**config.mk**
```make
export PLATFORM = ihp-sg13g2
export DESIGN_NAME = demux_1to4_tdm
export DESIGN_NICKNAME = d
export VERILOG_FILES = /design/src/rtl/demux_1to4_tdm_pkg.sv /design/src/rtl/demux_1to4_tdm_slot_tracker.sv /design/src/rtl/demux_1to4_tdm.sv
export SDC_FILE = /design/constraint.sdc
export NUM_CORES = 1
export LEC_CHECK = 0
export BUFFER_PORTS_ARGS = -buffer_cell sg13g2_buf_4
export CELL_PAD_IN_SITES_DETAIL_PLACEMENT = 1
export CELL_PAD_IN_SITES_GLOBAL_PLACEMENT = 2
export CORE_AREA = 18 18 82 85
export DETAILED_ROUTE_END_ITERATION = 10
export DIE_AREA = 0 0 100 103
export PLACE_DENSITY_LB_ADDON = 0.1
export SYNTH_ARGS = -nofsm -noshare
export SYNTH_HDL_FRONTEND = slang
export SYNTH_SLANG_ARGS = --single-unit
```
**constraint.sdc**
```tcl
create_clock -name clk -period 1.77 [get_ports clk]
set_input_delay 0.0885 -clock clk [delete_from_list [all_inputs] [get_ports clk]]
set_output_delay 0.0885 -clock clk [all_outputs]
set_load 0.1 [all_outputs]
```
**src/rtl/demux_1to4_tdm_pkg.sv**
```systemverilog
// Shared definitions for the 1-to-4 TDM demultiplexer.
// Build option: DEMUX_PARITY_EN adds a fifth (even parity) slot to each frame.
package demux_1to4_tdm_pkg;

    typedef enum logic {
        HUNT   = 1'b0,
        LOCKED = 1'b1
    } state_t;

    localparam int unsigned NUM_CH = 4;
    localparam int unsigned SLOT_W = 3;
    localparam int unsigned ERR_W  = 3;

`ifdef DEMUX_PARITY_EN
    localparam int unsigned FRAME_LEN = NUM_CH + 1;
`else
    localparam int unsigned FRAME_LEN = NUM_CH;
`endif

    // Slots held back until the completing beat arrives
    localparam int unsigned SHADOW_W = FRAME_LEN - 1;

    localparam logic [SLOT_W-1:0] LAST_SLOT = SLOT_W'(FRAME_LEN - 1);

endpackage

```
**src/rtl/demux_1to4_tdm_slot_tracker.sv**
```systemverilog
// tdm_slot_tracker: slot counting, frame-sync checking and lock FSM.
// Ports:
//   clk, rst_n        clock, async active-low reset
//   in_valid          beat qualifier
//   frame_sync        marks slot-0 beat
//   par_fail_c        parity verdict for the completing beat (from top)
//   slot              slot expected on the next beat (registered)
//   lock              high while LOCKED (registered)
//   sync_err          one-cycle framing error pulse (registered)
//   store_c           this beat's bit is kept at index slot
//   capture_c         this beat starts a new frame as slot 0
//   complete_c        this beat is the last slot of a frame
// Build option: DEMUX_PARITY_EN (via package frame length).
module tdm_slot_tracker
    import demux_1to4_tdm_pkg::*;
#(
    parameter int unsigned SYNC_LOSS_LIMIT = 2
) (
    input  logic              clk,
    input  logic              rst_n,
    input  logic              in_valid,
    input  logic              frame_sync,
    input  logic              par_fail_c,
    output logic [SLOT_W-1:0] slot,
    output logic              lock,
    output logic              sync_err,
    output logic              store_c,
    output logic              capture_c,
    output logic              complete_c
);

    state_t             state_q, state_d;
    logic [SLOT_W-1:0]  slot_d;
    logic [ERR_W-1:0]   err_q, err_d;
    logic [ERR_W-1:0]   err_inc;
    logic               sync_err_d;

    assign err_inc = err_q + ERR_W'(1);

    // State, slot, error counter and registered status outputs
    always_ff @(posedge clk or negedge rst_n) begin
        if (!rst_n) begin
            state_q  <= HUNT;
            slot     <= '0;
            err_q    <= '0;
            lock     <= 1'b0;
            sync_err <= 1'b0;
        end else begin
            state_q  <= state_d;
            slot     <= slot_d;
            err_q    <= err_d;
            lock     <= (state_d == LOCKED);
            sync_err <= sync_err_d;
        end
    end

    // Next-state and per-beat decisions
    always_comb begin
        state_d    = state_q;
        slot_d     = slot;
        err_d      = err_q;
        sync_err_d = 1'b0;
        store_c    = 1'b0;
        capture_c  = 1'b0;
        complete_c = 1'b0;

        if (in_valid) begin
            case (state_q)
                HUNT: begin
                    if (frame_sync) begin
                        capture_c = 1'b1;
                        store_c   = 1'b1;
                        slot_d    = SLOT_W'(1);
                        err_d     = '0;
                        state_d   = LOCKED;
                    end
                end
                LOCKED: begin
                    if (slot == '0) begin
                        if (frame_sync) begin
                            capture_c = 1'b1;
                            store_c   = 1'b1;
                            slot_d    = SLOT_W'(1);
                        end else begin
                            // Expected sync never came: give up the frame alignment
                            sync_err_d = 1'b1;
                            slot_d     = '0;
                            err_d      = '0;
                            state_d    = HUNT;
                        end
                    end else if (frame_sync) begin
                        // Early sync: resync on it unless too many in a row
                        sync_err_d = 1'b1;
                        if (err_inc >= ERR_W'(SYNC_LOSS_LIMIT)) begin
                            slot_d  = '0;
                            err_d   = '0;
                            state_d = HUNT;
                        end else begin
                            err_d     = err_inc;
                            capture_c = 1'b1;
                            store_c   = 1'b1;
                            slot_d    = SLOT_W'(1);
                        end
                    end else begin
                        store_c = 1'b1;
                        if (slot == LAST_SLOT) begin
                            complete_c = 1'b1;
                            slot_d     = '0;
                            // A parity-rejected frame leaves the error count alone
                            if (!par_fail_c) begin
                                err_d = '0;
                            end
                        end else begin
                            slot_d = slot + SLOT_W'(1);
                        end
                    end
                end
                default: begin
                    state_d = HUNT;
                    slot_d  = '0;
                    err_d   = '0;
                end
            endcase
        end
    end

endmodule

```
**src/rtl/demux_1to4_tdm.sv**
```systemverilog
// demux_1to4_tdm: serial TDM bit stream to a 4-channel parallel word.
// Ports:
//   clk, rst_n        clock, async active-low reset
//   in, in_valid      serial data bit and beat qualifier
//   frame_sync        marks the slot-0 beat
//   out, out_valid    last complete frame (out[n] = channel n), update pulse
//   lock              high while aligned to frames
//   slot              slot index expected on the next beat
//   sync_err          framing error pulse
//   par_err           parity error pulse (always 0 unless DEMUX_PARITY_EN)
// Build option: DEMUX_PARITY_EN -- 5-slot frames, slot 4 is even parity.
module demux_1to4_tdm
    import demux_1to4_tdm_pkg::*;
#(
    parameter int unsigned SYNC_LOSS_LIMIT = 2
) (
    input  logic              clk,
    input  logic              rst_n,
    input  logic              in,
    input  logic              in_valid,
    input  logic              frame_sync,
    output logic [NUM_CH-1:0] out,
    output logic              out_valid,
    output logic              lock,
    output logic [SLOT_W-1:0] slot,
    output logic              sync_err,
    output logic              par_err
);

    logic [SHADOW_W-1:0] shadow_q, shadow_d;
    logic [NUM_CH-1:0]   frame_bits_c;
    logic                par_fail_c;
    logic                store_c;
    logic                capture_c;
    logic                complete_c;

    tdm_slot_tracker #(
        .SYNC_LOSS_LIMIT (SYNC_LOSS_LIMIT)
    ) u_tracker (
        .clk        (clk),
        .rst_n      (rst_n),
        .in_valid   (in_valid),
        .frame_sync (frame_sync),
        .par_fail_c (par_fail_c),
        .slot       (slot),
        .lock       (lock),
        .sync_err   (sync_err),
        .store_c    (store_c),
        .capture_c  (capture_c),
        .complete_c (complete_c)
    );

    // Frame word and parity verdict for the completing beat
`ifdef DEMUX_PARITY_EN
    assign frame_bits_c = shadow_q;
    assign par_fail_c   = ^{in, shadow_q};
`else
    assign frame_bits_c = {in, shadow_q};
    assign par_fail_c   = 1'b0;
`endif

    // Shadow update: a capture restarts the frame at bit 0
    always_comb begin
        shadow_d = shadow_q;
        if (capture_c) begin
            shadow_d = SHADOW_W'(in);
        end else if (store_c) begin
            for (int i = 0; i < int'(SHADOW_W); i++) begin
                if (slot == SLOT_W'(i)) begin
                    shadow_d[i] = in;
                end
            end
        end
    end

    // Shadow, output word and result pulses
    always_ff @(posedge clk or negedge rst_n) begin
        if (!rst_n) begin
            shadow_q  <= '0;
            out       <= '0;
            out_valid <= 1'b0;
            par_err   <= 1'b0;
        end else begin
            shadow_q  <= shadow_d;
            out_valid <= complete_c && !par_fail_c;
            par_err   <= complete_c && par_fail_c;
            if (complete_c && !par_fail_c) begin
                out <= frame_bits_c;
            end
        end
    end

endmodule

```
---- Word level (Yosys, flattened, before mapping) ----
Index checks and enable logic that the tools add are counted.
storage, ports and cells
  memories ................................ 0
  RAM bits ................................ 0
  memory bits (read-only) ................. 0
  output and inout port bits .............. 11
  bits in registers ....................... 16
  latch bits .............................. 0
cells by class
  multiplexer cells ....................... 38
  divide/modulo/power cells ............... 0
  equality and inequality tests ........... 6
  $lt $le $gt $ge ......................... 1
  multiply operators ...................... 0
  reductions and logical operators ........ 10
  $add $sub $neg .......................... 2
  shift-type cells ........................ 0
  bitwise logic cells ..................... 1
operators by type and width
  cell                                                 count
  two-way mux 3 bit                                    12
  two-way mux 1 bit                                    22
  one-hot mux 3 bit (2 select lines)                   2
  AND reduction 2 bit                                  4
  nonzero test 2 bit                                   4
  adder 3 x 1 -> 3 bit, second input constant          2
  == test 3 x 2 -> 1 bit, second input constant        2
  inequality test 4 bit, second input constant         1
  one-hot mux 1 bit (2 select lines)                   2
  AND reduction 4 bit                                  1
  == test 3 x 1 -> 1 bit, second input constant        1
  >= comparator 3 x 2 -> 1 bit, second input constant  1
  zero test 3 bit                                      1
  inequality test 3 bit, second input constant         1
  inequality test 2 bit, second input constant         1
  NOT 1 bit                                            1

---- Longest topological paths before layout ----
Gate-level depths: netlist (run 1).
  depth in word-level cells ............... 9
  mapped depth ............................ 5
  depth with buffers taken out ............ 4

---- Modules after synthesis ----
Synthesis (run 1) repeated with hierarchy kept, for this count alone.
second synthesis, totals
  cells, all modules ...................... 77
  area, all modules ....................... 1353.5 µm²
by module, submodules not included
  module            times used  cells each  area an instance (µm²)
  tdm_slot_tracker  1           48          725.7
  demux_1to4_tdm    1           29          627.8

---- Worst setup path after synthesis (run 1) ----
No wires, ideal clock.
  path kind ............................... reg-to-reg
  start ................................... register u_tracker.slot[0]
  end ..................................... register out[0]
  buffers on the path ..................... 0
  setup time .............................. 0.126 ns
  arrival ................................. 1.165 ns
  period minus slack after synthesis ...... 1.291 ns
  path slack .............................. 0.479 ns
  cell stages (with the launch flop) ...... 5
  cell sequence ........................... dfrbpq_1 > nor2b_1 > nand2b_1 > nor3_2 > mux2_1
between the ends
  word-level cells in the longest chain between the ends .. 6
RTL lines
  what                    line                                RTL
  from (decl)             demux_1to4_tdm_slot_tracker.sv:24   output logic [SLOT_W-1:0] slot,
  from (signal assigned)  demux_1to4_tdm_slot_tracker.sv:50   slot <= slot_d;
  == test 3 x 2 -> 1 bit  demux_1to4_tdm_slot_tracker.sv:106  if (slot == LAST_SLOT) begin
  two-way mux 1 bit       demux_1to4_tdm_slot_tracker.sv:106
  two-way mux 1 bit       demux_1to4_tdm_slot_tracker.sv:91   end else if (frame_sync) begin
  two-way mux 1 bit (*)   demux_1to4_tdm_slot_tracker.sv:79   if (slot == '0) begin
  two-way mux 1 bit (*)   demux_1to4_tdm_slot_tracker.sv:68   case (state_q)
  two-way mux 1 bit (*)   demux_1to4_tdm_slot_tracker.sv:67   if (in_valid) begin
  named net complete_c    demux_1to4_tdm.sv:35                logic complete_c;
  to (signal assigned)    demux_1to4_tdm.sv:88                out <= frame_bits_c;
  to (decl)               demux_1to4_tdm.sv:22                output logic [NUM_CH-1:0] out,
The timed path passes the listed nets; every way through them passes the cells marked *.
A chain may end at the register's enable or synchronous reset.

---- Worst setup path after layout (run 1) ----
  start ................................... register u_tracker.slot[1]
  end ..................................... register shadow_q[2]
between the ends
  word-level cells in the longest chain between the ends .. 6
RTL lines
  what                                  line                               RTL
  zero test 3 bit                       demux_1to4_tdm_slot_tracker.sv:79
  two-way mux 1 bit                     demux_1to4_tdm_slot_tracker.sv:79
  one-hot mux 1 bit (2 select lines)    demux_1to4_tdm_slot_tracker.sv:68
  two-way mux 1 bit                     demux_1to4_tdm_slot_tracker.sv:67
  nonzero test 2 bit (no source line)   -
  AND reduction 2 bit (no source line)  -
  to (signal assigned)                  demux_1to4_tdm.sv:84               shadow_q <= shadow_d;
  to (decl)                             demux_1to4_tdm.sv:30               logic [SHADOW_W-1:0] shadow_q, shadow_d;
Several ways; a longest one is shown, not always the timed one.

==> out/results.ini, run 1 <==
[power_and_ir_drop]
clock_power_share = 0.070
swShare = 0.396
pwr-share-comb = 0.471
power_switching_mw = 0.546
power.density_nw_per_um2 = 883
pwr-share-seq = 0.459
p_int_mw = 0.834
ir_drop_uv = 2800
p_leak_nw = 155
p_total_mw = 1.38

[timing]
final.period_utilization = 0.638
slew_violations = 0
max_freq_mhz = 886
clock_skew_ps = 0.293
final-hold-violation-count = 0
fin_crit_ps = 1130
setup_violations = 0
drv_fanout = 0
worst_pin_slew_ps = 227
setup_tns_ps = 0
relSlewSlack = 0.909
rsz0062_at_grt = false

[floorplan]
die_y_um = 103
die_area_um2 = 10300
fp.dieW_um = 100
rows = 17
core-area_um2 = 4070
initial_core_util = 0.335
ios = 16
taps = 0

[flow_run]
drv_cap = 0

[drt]
viasPerCell = 6.00
firstDrtPassIters = 4
dr_total_vias = 576
wl_um = 2520
wl_metal4_um = 14
wl_metal3_um = 1110
drt_iter0_drc = 63
drcViolationCount = 0
ant_nets = 0
wl_metal2_um = 1390
wl_per_cell_um = 26.2

[logic_synthesis]
synth_area_um2 = 1360
synth_cell_types = 22
synth_seq_cells = 14
synth_top_area_cell = dfrbpq_1
synthFlopType = dfrbpq_1
yosysTopAreaCellShare = 0.503
synth_fp_nets = 83
ys_seq_area_frac = 0.503
synth_area_leaders = dfrbpq_1 (50%), mux2_1 (9.3%), nand2_1 (4.8%)
ys.warnings.count = 1
avgSynthCellArea_um2 = 17.5
netlist_instances = 78

[worst_setup_path]
path_common_cell = mux2_1
critPathTopFamily = simple AND/OR/NAND/NOR gates
required_ps = 1840
cp_max_fo = 6
end_kind = register
cp_cell_sequence = buf_1, or3_2, mux2_1, nand4_1, mux2_1
regToRegSetupSlack_ps = 640
cp-start-kind = register
max_stage_delay_ps = 220
critPathKind = reg2reg
cp.arrival_ps = 1200
worst-path-buf-inv = 1
crit_slowest_cell = dfrbpq_1

[clock_tree]
clk_latency_ps = 170
cts_tree = done
cts.path.max_buffers = 2
htree_levels = 1
cts-resized-gates = 0
ctsHoldBuffers = 0
cts_setup_buffers = 0
cts-buffers-inserted = 3
cts.sinks = 14
cts_root_buf = buf_2
clk_pin_slew_ps = 80

[layout]
multi_input_area_um2 = 591
postLayoutCellArea_um2 = 1560
antenna-diode-count = 0
final_cell_mix = buf_4 (14), dfrbpq_1 (14), nand2_1 (9), o21ai_1 (7), mux2_1 (7)
layoutNonFillerInstCount = 96
fillCellCount = 297
seqCellArea_um2 = 686
nets = 103
syn_to_final_growth_pct = 14.5
drive_gt1_frac = 0.208
fin_util = 0.384

[outcome]
status = complete, no violations

[placed_design]
gp_congestion = 0.458
placement.cell_area_um2 = 1530
portBuffers = 14
dp_hpwl_um = 2010
placed_cells = 93

[global_routing]
grt_antenna_before_repair = 0
grt_max_degree = 9
globalRoute.totalOverflow = 0
grt_pass1_vias = 623
grt_pass1_wl_um = 3960
groute.usage.overall = 0.0362

[worst_hold_path]
hp-class = in2reg

[flip-flops by register name (all words and copies together) (netlist names)]
register            cells
out                     4
shadow_q                3
u_tracker.slot          3
out_valid               1
u_tracker.err_q         1
u_tracker.lock          1
u_tracker.sync_err      1
[power groups by stage]
stage / Sequential (mW) / Combinational [mW] / Clock [mW]
6_report: 0.634 / 0.650 / 0.0962
5_1_grt: 0.645 / 0.690 / 0.115
4_1_cts: 0.635 / 0.656 / 0.102
3_5_place_dp: 0.645 / 0.656 / 0
3_3_place_gp: 0.645 / 0.654 / 0
2_1_floorplan: 0.897 / 0.270 / 0
[per-stage QoR]
step / hold WS, ps / setup WS [ps]
after floorplan: 186 / 479
after global placement: 301 / 667
after detailed placement: 302 / 658
after CTS: 99.3 / 623
after global routing: 85.3 / 564
final: 109 / 641
[Yosys cell counts, types with 2 or more instances]
| cell | count |
|---|---|
| o21ai_1 | 7 |
| inv_1 | 2 |
| nor3_1 | 3 |
| nor2_1 | 5 |
| buf_8 | 2 |
| a21oi_1 | 4 |
| nor2b_1 | 2 |
| mux2_1 | 7 |
| nand2_1 | 9 |
| nor3_2 | 2 |
| xnor2_1 | 2 |
| dfrbpq_1 | 14 |
| and2_1 | 2 |
| nand3_1 | 5 |
| nand2b_1 | 4 |
| or2_1 | 2 |
[final timing paths]
path	startpoint	to	cells past startpoint
worst max-delay path	u_tracker.slot[1]	shadow_q[2]	5
worst max register to register	u_tracker.slot[1]	shadow_q[2]	5
worst min-delay path	in	shadow_q[0]	2
max in group asynchronous	rst_n	shadow_q[1]	2
min in group asynchronous	rst_n	u_tracker.sync_err	1
worst min register to register	shadow_q[2]	shadow_q[2]	1
[logic make-up after synthesis]
logic type             after synthesis  share of synthesized area
buffers and inverters                6                     0.0585
AND/OR/NAND/NOR                     36                      0.237
other                                1                    0.00532
XOR/XNOR                             2                     0.0213
multiplexers                         7                     0.0931
flip-flops                          14                      0.503
AO/OA/AOI/OAI                       12                     0.0824
[per-layer routing]
| layer | global-route usage | part of all wire |
|---|---|---|
| Metal2 | 0.0930 | 0.55 |
| Metal3 | 0.0552 | 0.44 |
| Metal4 | 0 | 0.0056 |
| Metal5 | 0 | 0 |
[cell type report]
class / instances / area share
clock buffer: 3 / 0.0174
timing repair buffer: 19 / 0.153
tie: 1 / 0.00465
multi-input combinational: 57 / 0.379
inverter: 2 / 0.00697
sequential: 14 / 0.439
No activity file was read; power rests on OpenSTA's default activity.
==> run 2: changes to the inputs <==
==> constraint.sdc (replaced) <==
create_clock -name clk -period 1.05 [get_ports clk]
set_input_delay 0.0525 -clock clk [delete_from_list [all_inputs] [get_ports clk]]
set_output_delay 0.0525 -clock clk [all_outputs]
set_load 0.1 [all_outputs]
==> run 2 against run 1 <==
Effect of this change: sequential share of layout area shrank 1.1 points; clock skew grew 4.2 ps; critical endpoint unchanged; cell area grew 3.7%; maximum frequency grew 18%; largest power group unchanged; non-clock buffer count grew 5; critical path type unchanged; register-to-register slack lost 550 ps.
==> out/results.ini, run 2 (synthesis gave the netlist of run 1 again) <==
[layout]
multi_input_area_um2 = 595
final_common_cell = buf_4
fillCellCount = 291
largest_reg_flops = 4
nets = 108
postLayoutCellArea_um2 = 1620
syn_to_final_growth_pct = 18.8
regMostFlops = out
antenna-diode-count = 0
top_regs = out (4), shadow_q (3), u_tracker.slot (3)
seqCellArea_um2 = 693
final_cell_mix = buf_4 (14), dfrbpq_1 (10), nand2_1 (9), buf_1 (9)
drive_gt1_frac = 0.265

[global_routing]
globalRoute.totalOverflow = 0
grt_pass1_wl_um = 4020
grt_antenna_before_repair = 0
grt_max_degree = 9
grt_pass1_vias = 629
groute.usage.overall = 0.0359

[worst_setup_path]
cp_cell_sequence = or3_2, mux2_1, nand4_1, mux2_1
critPathKind = reg2reg
end_kind = register
required_ps = 1110
cp.arrival_ps = 1020
path_common_cell = mux2_1
critPathTopFamily = multiplexers
crit_slowest_cell = dfrbpq_2
max_stage_delay_ps = 240
cp-start-kind = register
cp_max_fo = 7
worst-path-buf-inv = 0

[floorplan]
die_y_um = 103
fp.dieW_um = 100
die_area_um2 = 10300
ios = 16
taps = 0
core-area_um2 = 4070
initial_core_util = 0.335
rows = 17

[drt]
dr_total_vias = 563
wl_metal3_um = 1080
viasPerCell = 5.52
wl_um = 2460
wl_metal2_um = 1370
ant_nets = 0
wl_per_cell_um = 24.1
drt_iter0_drc = 16
wl_metal4_um = 16
firstDrtPassIters = 4
drcViolationCount = 0

[clock_tree]
cts.path.max_buffers = 2
htree_levels = 1
cts-buffers-inserted = 3
cts_tree = done
cts_root_buf = buf_2
cts.sinks = 14
ctsHoldBuffers = 0
clk_pin_slew_ps = 80
clk_latency_ps = 180

[timing]
worst_pin_slew_ps = 216
final.period_utilization = 0.912
drv_fanout = 0
setup_violations = 0
final-hold-violation-count = 0
clock_skew_ps = 4.47
slew_violations = 0
max_freq_mhz = 1040
holdWs_ps = 55.5
fin_crit_ps = 958
rsz0062_at_grt = false
relSlewSlack = 0.914

[power_and_ir_drop]
power_switching_mw = 0.922
pwr-share-comb = 0.473
swShare = 0.387
pwr-share-seq = 0.453
power.density_nw_per_um2 = 1470
p_int_mw = 1.46
clock_power_share = 0.073
p_leak_nw = 154
ir_drop_uv = 6080

[flow_run]
drv_cap = 0

[worst_hold_path]
hp-class = in2reg

[placed_design]
gp_congestion = 0.460
portBuffers = 14
dp_hpwl_um = 1980
placement.cell_area_um2 = 1580

[outcome]
status = complete, no violations

[run 2: cell types whose count changed in the layout (fill, tap and decap cells not counted)]
| cell | previous run | this run |
|---|---|---|
| buf_1 | 5 | 9 |
| nor2b_2 | 0 | 1 |
| dfrbpq_2 | 0 | 4 |
| buf_2 | 3 | 5 |
| nor2b_1 | 2 | 1 |
| dfrbpq_1 | 14 | 10 |
[run 2: what timing repair did]
item                                    CTS  global route
setup buffers                             0             0
endpoints found under the setup margin    0             1
gates resized for setup                   0             2
[run 2: path summary, 6_finish.rpt]
kind / startpoint / end / slack (ps) / cells past startpoint
max in group asynchronous: rst_n / shadow_q[0] / 680 / 2
max: u_tracker.slot[1] / shadow_q[2] / 90 / 4
min: frame_sync / u_tracker.slot[1] / 60 / 2
min in group asynchronous: rst_n / u_tracker.slot[0] / 80 / 1
min reg2reg: u_tracker.slot[2] / u_tracker.slot[2] / 320 / 1
max reg2reg: u_tracker.slot[1] / shadow_q[2] / 90 / 4
[run 2: per-stage QoR]
step / TNS (ps) / total power [mW] / cells / setup slack, ps / util
final: 0 / 2.38 / 102 / 92.4 / 0.398
after global routing: 0 / 2.51 / 102 / 8.70 / 0.398
after CTS: 0 / 2.40 / 102 / 51.7 / 0.397
after detailed placement: 0 / 2.23 / 98 / 85.0 / 0.389
after global placement: 0 / 2.23 / 98 / 96.7 / 0.389
after floorplan: -182 / 1.98 / 78 / -51.0 / -
[run 2: routing by layer]
layer | GRT usage | up-vias | share of wire
Metal1 | - | 321 | -
Metal4 | 0 | 0 | 0.0065
Metal2 | 0.0935 | 240 | 0.56
Metal3 | 0.0538 | 2 | 0.44
Metal5 | 0 | - | 0
[run 2: power groups by stage]
stage / clock, mW / combinational [mW] / sequential (mW)
detailed placement: 0 / 1.13 / 1.10
finish: 0.175 / 1.13 / 1.08
global placement: 0 / 1.13 / 1.10
CTS: 0.186 / 1.13 / 1.08
global route: 0.202 / 1.21 / 1.10
floorplan: 0 / 0.453 / 1.52
[run 2: final cells by class]
class	count	share of cell area
clock buffers	4	0.0213
inverters	2	0.00672
multi-input cells	57	0.367
flip-flops and latches	14	0.428
tie cells	1	0.00448
repair buffers	24	0.172
[run 2: worst register-to-register path: cells and delay by family, from the launching register on]
kind | cells | stage delay (ps)
muxes | 2 | 310
and+or+nand+nor | 2 | 290
DFF | 1 | 240
==> run 3: changes to the inputs <==
--- a/config.mk
+++ b/config.mk
@@ -12,6 +12,7 @@
 export DETAILED_ROUTE_END_ITERATION = 10
 export DIE_AREA = 0 0 100 103
 export PLACE_DENSITY_LB_ADDON = 0.1
+export REMOVE_ABC_BUFFERS = 1
 export SYNTH_ARGS = -nofsm -noshare
 export SYNTH_HDL_FRONTEND = slang
 export SYNTH_SLANG_ARGS = --single-unit
==> run 3 against run 2 <==
Effect of this change: cell area is 0.90% higher; wire length increased by 6.3%; clock skew increased by 3.7 ps; non-clock buffer count up 2; first-iteration DRC count increased by 140%; utilization increased by 0.36 points; sequential share of layout area fell by 0.71 points; die area did not move; combinational power is essentially flat; clock-buffer cell count fell by 1.
==> out/results.ini, run 3 (synthesis gave the netlist of run 1 again) <==
[layout]
fin_util = 0.402
final_common_cell = buf_4
final_cell_mix = buf_4 (14), dfrbpq_1 (13), nand2_1 (9), buf_1 (9)
multi_input_area_um2 = 591
seqCellArea_um2 = 688
drive_gt1_frac = 0.233
top_regs = out (4), shadow_q (3), u_tracker.slot (3)
largest_reg_flops = 4
postLayoutCellArea_um2 = 1630
antenna-diode-count = 0
nets = 110
syn_to_final_growth_pct = 19.8
regMostFlops = out
fillCellCount = 292

[power_and_ir_drop]
power.density_nw_per_um2 = 1450
ir_drop_uv = 6970
p_leak_nw = 152

[clock_tree]
cts_tree = done
clk_latency_ps = 170
htree_levels = 1
cts.path.max_buffers = 2
clk_pin_slew_ps = 80
cts-buffers-inserted = 3
cts.sinks = 14
ctsHoldBuffers = 0
cts_root_buf = buf_2

[floorplan]
die_y_um = 103
ios = 16
core-area_um2 = 4070
die_area_um2 = 10300
initial_core_util = 0.335
rows = 17
fp.dieW_um = 100
taps = 0

[drt]
dr_total_vias = 596
drcViolationCount = 0
firstDrtPassIters = 4
wl_um = 2620
ant_nets = 0
viasPerCell = 5.79
wl_per_cell_um = 25.4
drt_iter0_drc = 39

[timing]
clock_skew_ps = 8.19
relSlewSlack = 0.915
worst_pin_slew_ps = 213
slew_violations = 0
setup_violations = 0
final-hold-violation-count = 0
setup_tns_ps = 0
rsz0062_at_grt = false
fin_crit_ps = 997
max_freq_mhz = 1000
final.period_utilization = 0.950
drv_fanout = 0

[worst_hold_path]
hold_path_startpoint = in
whs_path_depth = 2
hp-class = in2reg
worst_hold_path.endpoint = shadow_q[0]

[placed_design]
dp_hpwl_um = 2160
portBuffers = 14
placement.cell_area_um2 = 1580
gp_congestion = 0.484

[global_routing]
grt_antenna_before_repair = 0
grt_max_degree = 9
globalRoute.totalOverflow = 0
grt_pass1_wl_um = 4100
grt_pass1_vias = 630
groute.usage.overall = 0.0378

[worst_setup_path]
regToRegSetupSlack_ps = 50
required_ps = 1110
ff2ff_path_depth = 4
cp.arrival_ps = 1050
critPathKind = reg2reg
reg2reg_from = u_tracker.slot[0]
cp-start-kind = register
rr_endpoint = shadow_q[2]
end_kind = register
cp_max_fo = 4

[outcome]
status = complete, no violations

[flow_run]
drv_cap = 0

-- run 3: cell types whose count changed in the layout (fill, tap and decap cells not counted), sizes merged --
| cell | previous run | this run |
|---|---|---|
| buf | 28 | 29 |
-- run 3: critical path, cell delays in order, from the launching register on --
cell and delay, ps:
dfrbpq_1 220, or3_2 200, mux2_1 160, nand4_1 140, mux2_1 160
-- run 3: area by class of cell --
class | count | share of cell area
sequential | 14 | 0.421
multi-input combinational | 57 | 0.362
timing repair buffer | 26 | 0.190
clock buffer | 3 | 0.0166
inverter | 2 | 0.00666
tie | 1 | 0.00444
-- run 3: per-stage QoR --
stage          setup WS, ps  hold WS, ps  power (mW)  instances
3_3_place_gp           49.0          263        2.22         99
4_1_cts                13.8         63.1        2.38        102
2_1_floorplan          -267          134        1.89         74
5_1_grt                1.07         56.9        2.49        103
3_5_place_dp           54.8          263        2.23         99
6_report               52.7         69.7        2.37        103
-- run 3: how the worst max path moves through the flow --
stage,from,to,slack [ps],depth (start not counted)
after floorplan,u_tracker.lock,out[0],-270,4
after global placement,u_tracker.slot[2],shadow_q[2],50,4
after detailed placement,u_tracker.slot[2],shadow_q[2],50,4
after CTS,u_tracker.slot[2],shadow_q[2],10,4
after global routing,u_tracker.slot[0],shadow_q[2],1,4
final,u_tracker.slot[0],shadow_q[2],50,4
-- run 3: where the power goes --
part	switching [mW]	internal, mW
clock	0.101	0.0576
combinational	0.748	0.405
sequential	0.0769	0.980
-- run 3: routing by layer --
metal	wire length, um	global-route usage
Metal3	1060	0.0541
Metal5	0	0
Metal4	25	0
Metal2	1530	0.102
-- run 3: repair_timing --
item                       CTS  global route
setup endpoints to repair    0             4
setup buffers                0             1
resized for setup            0             2
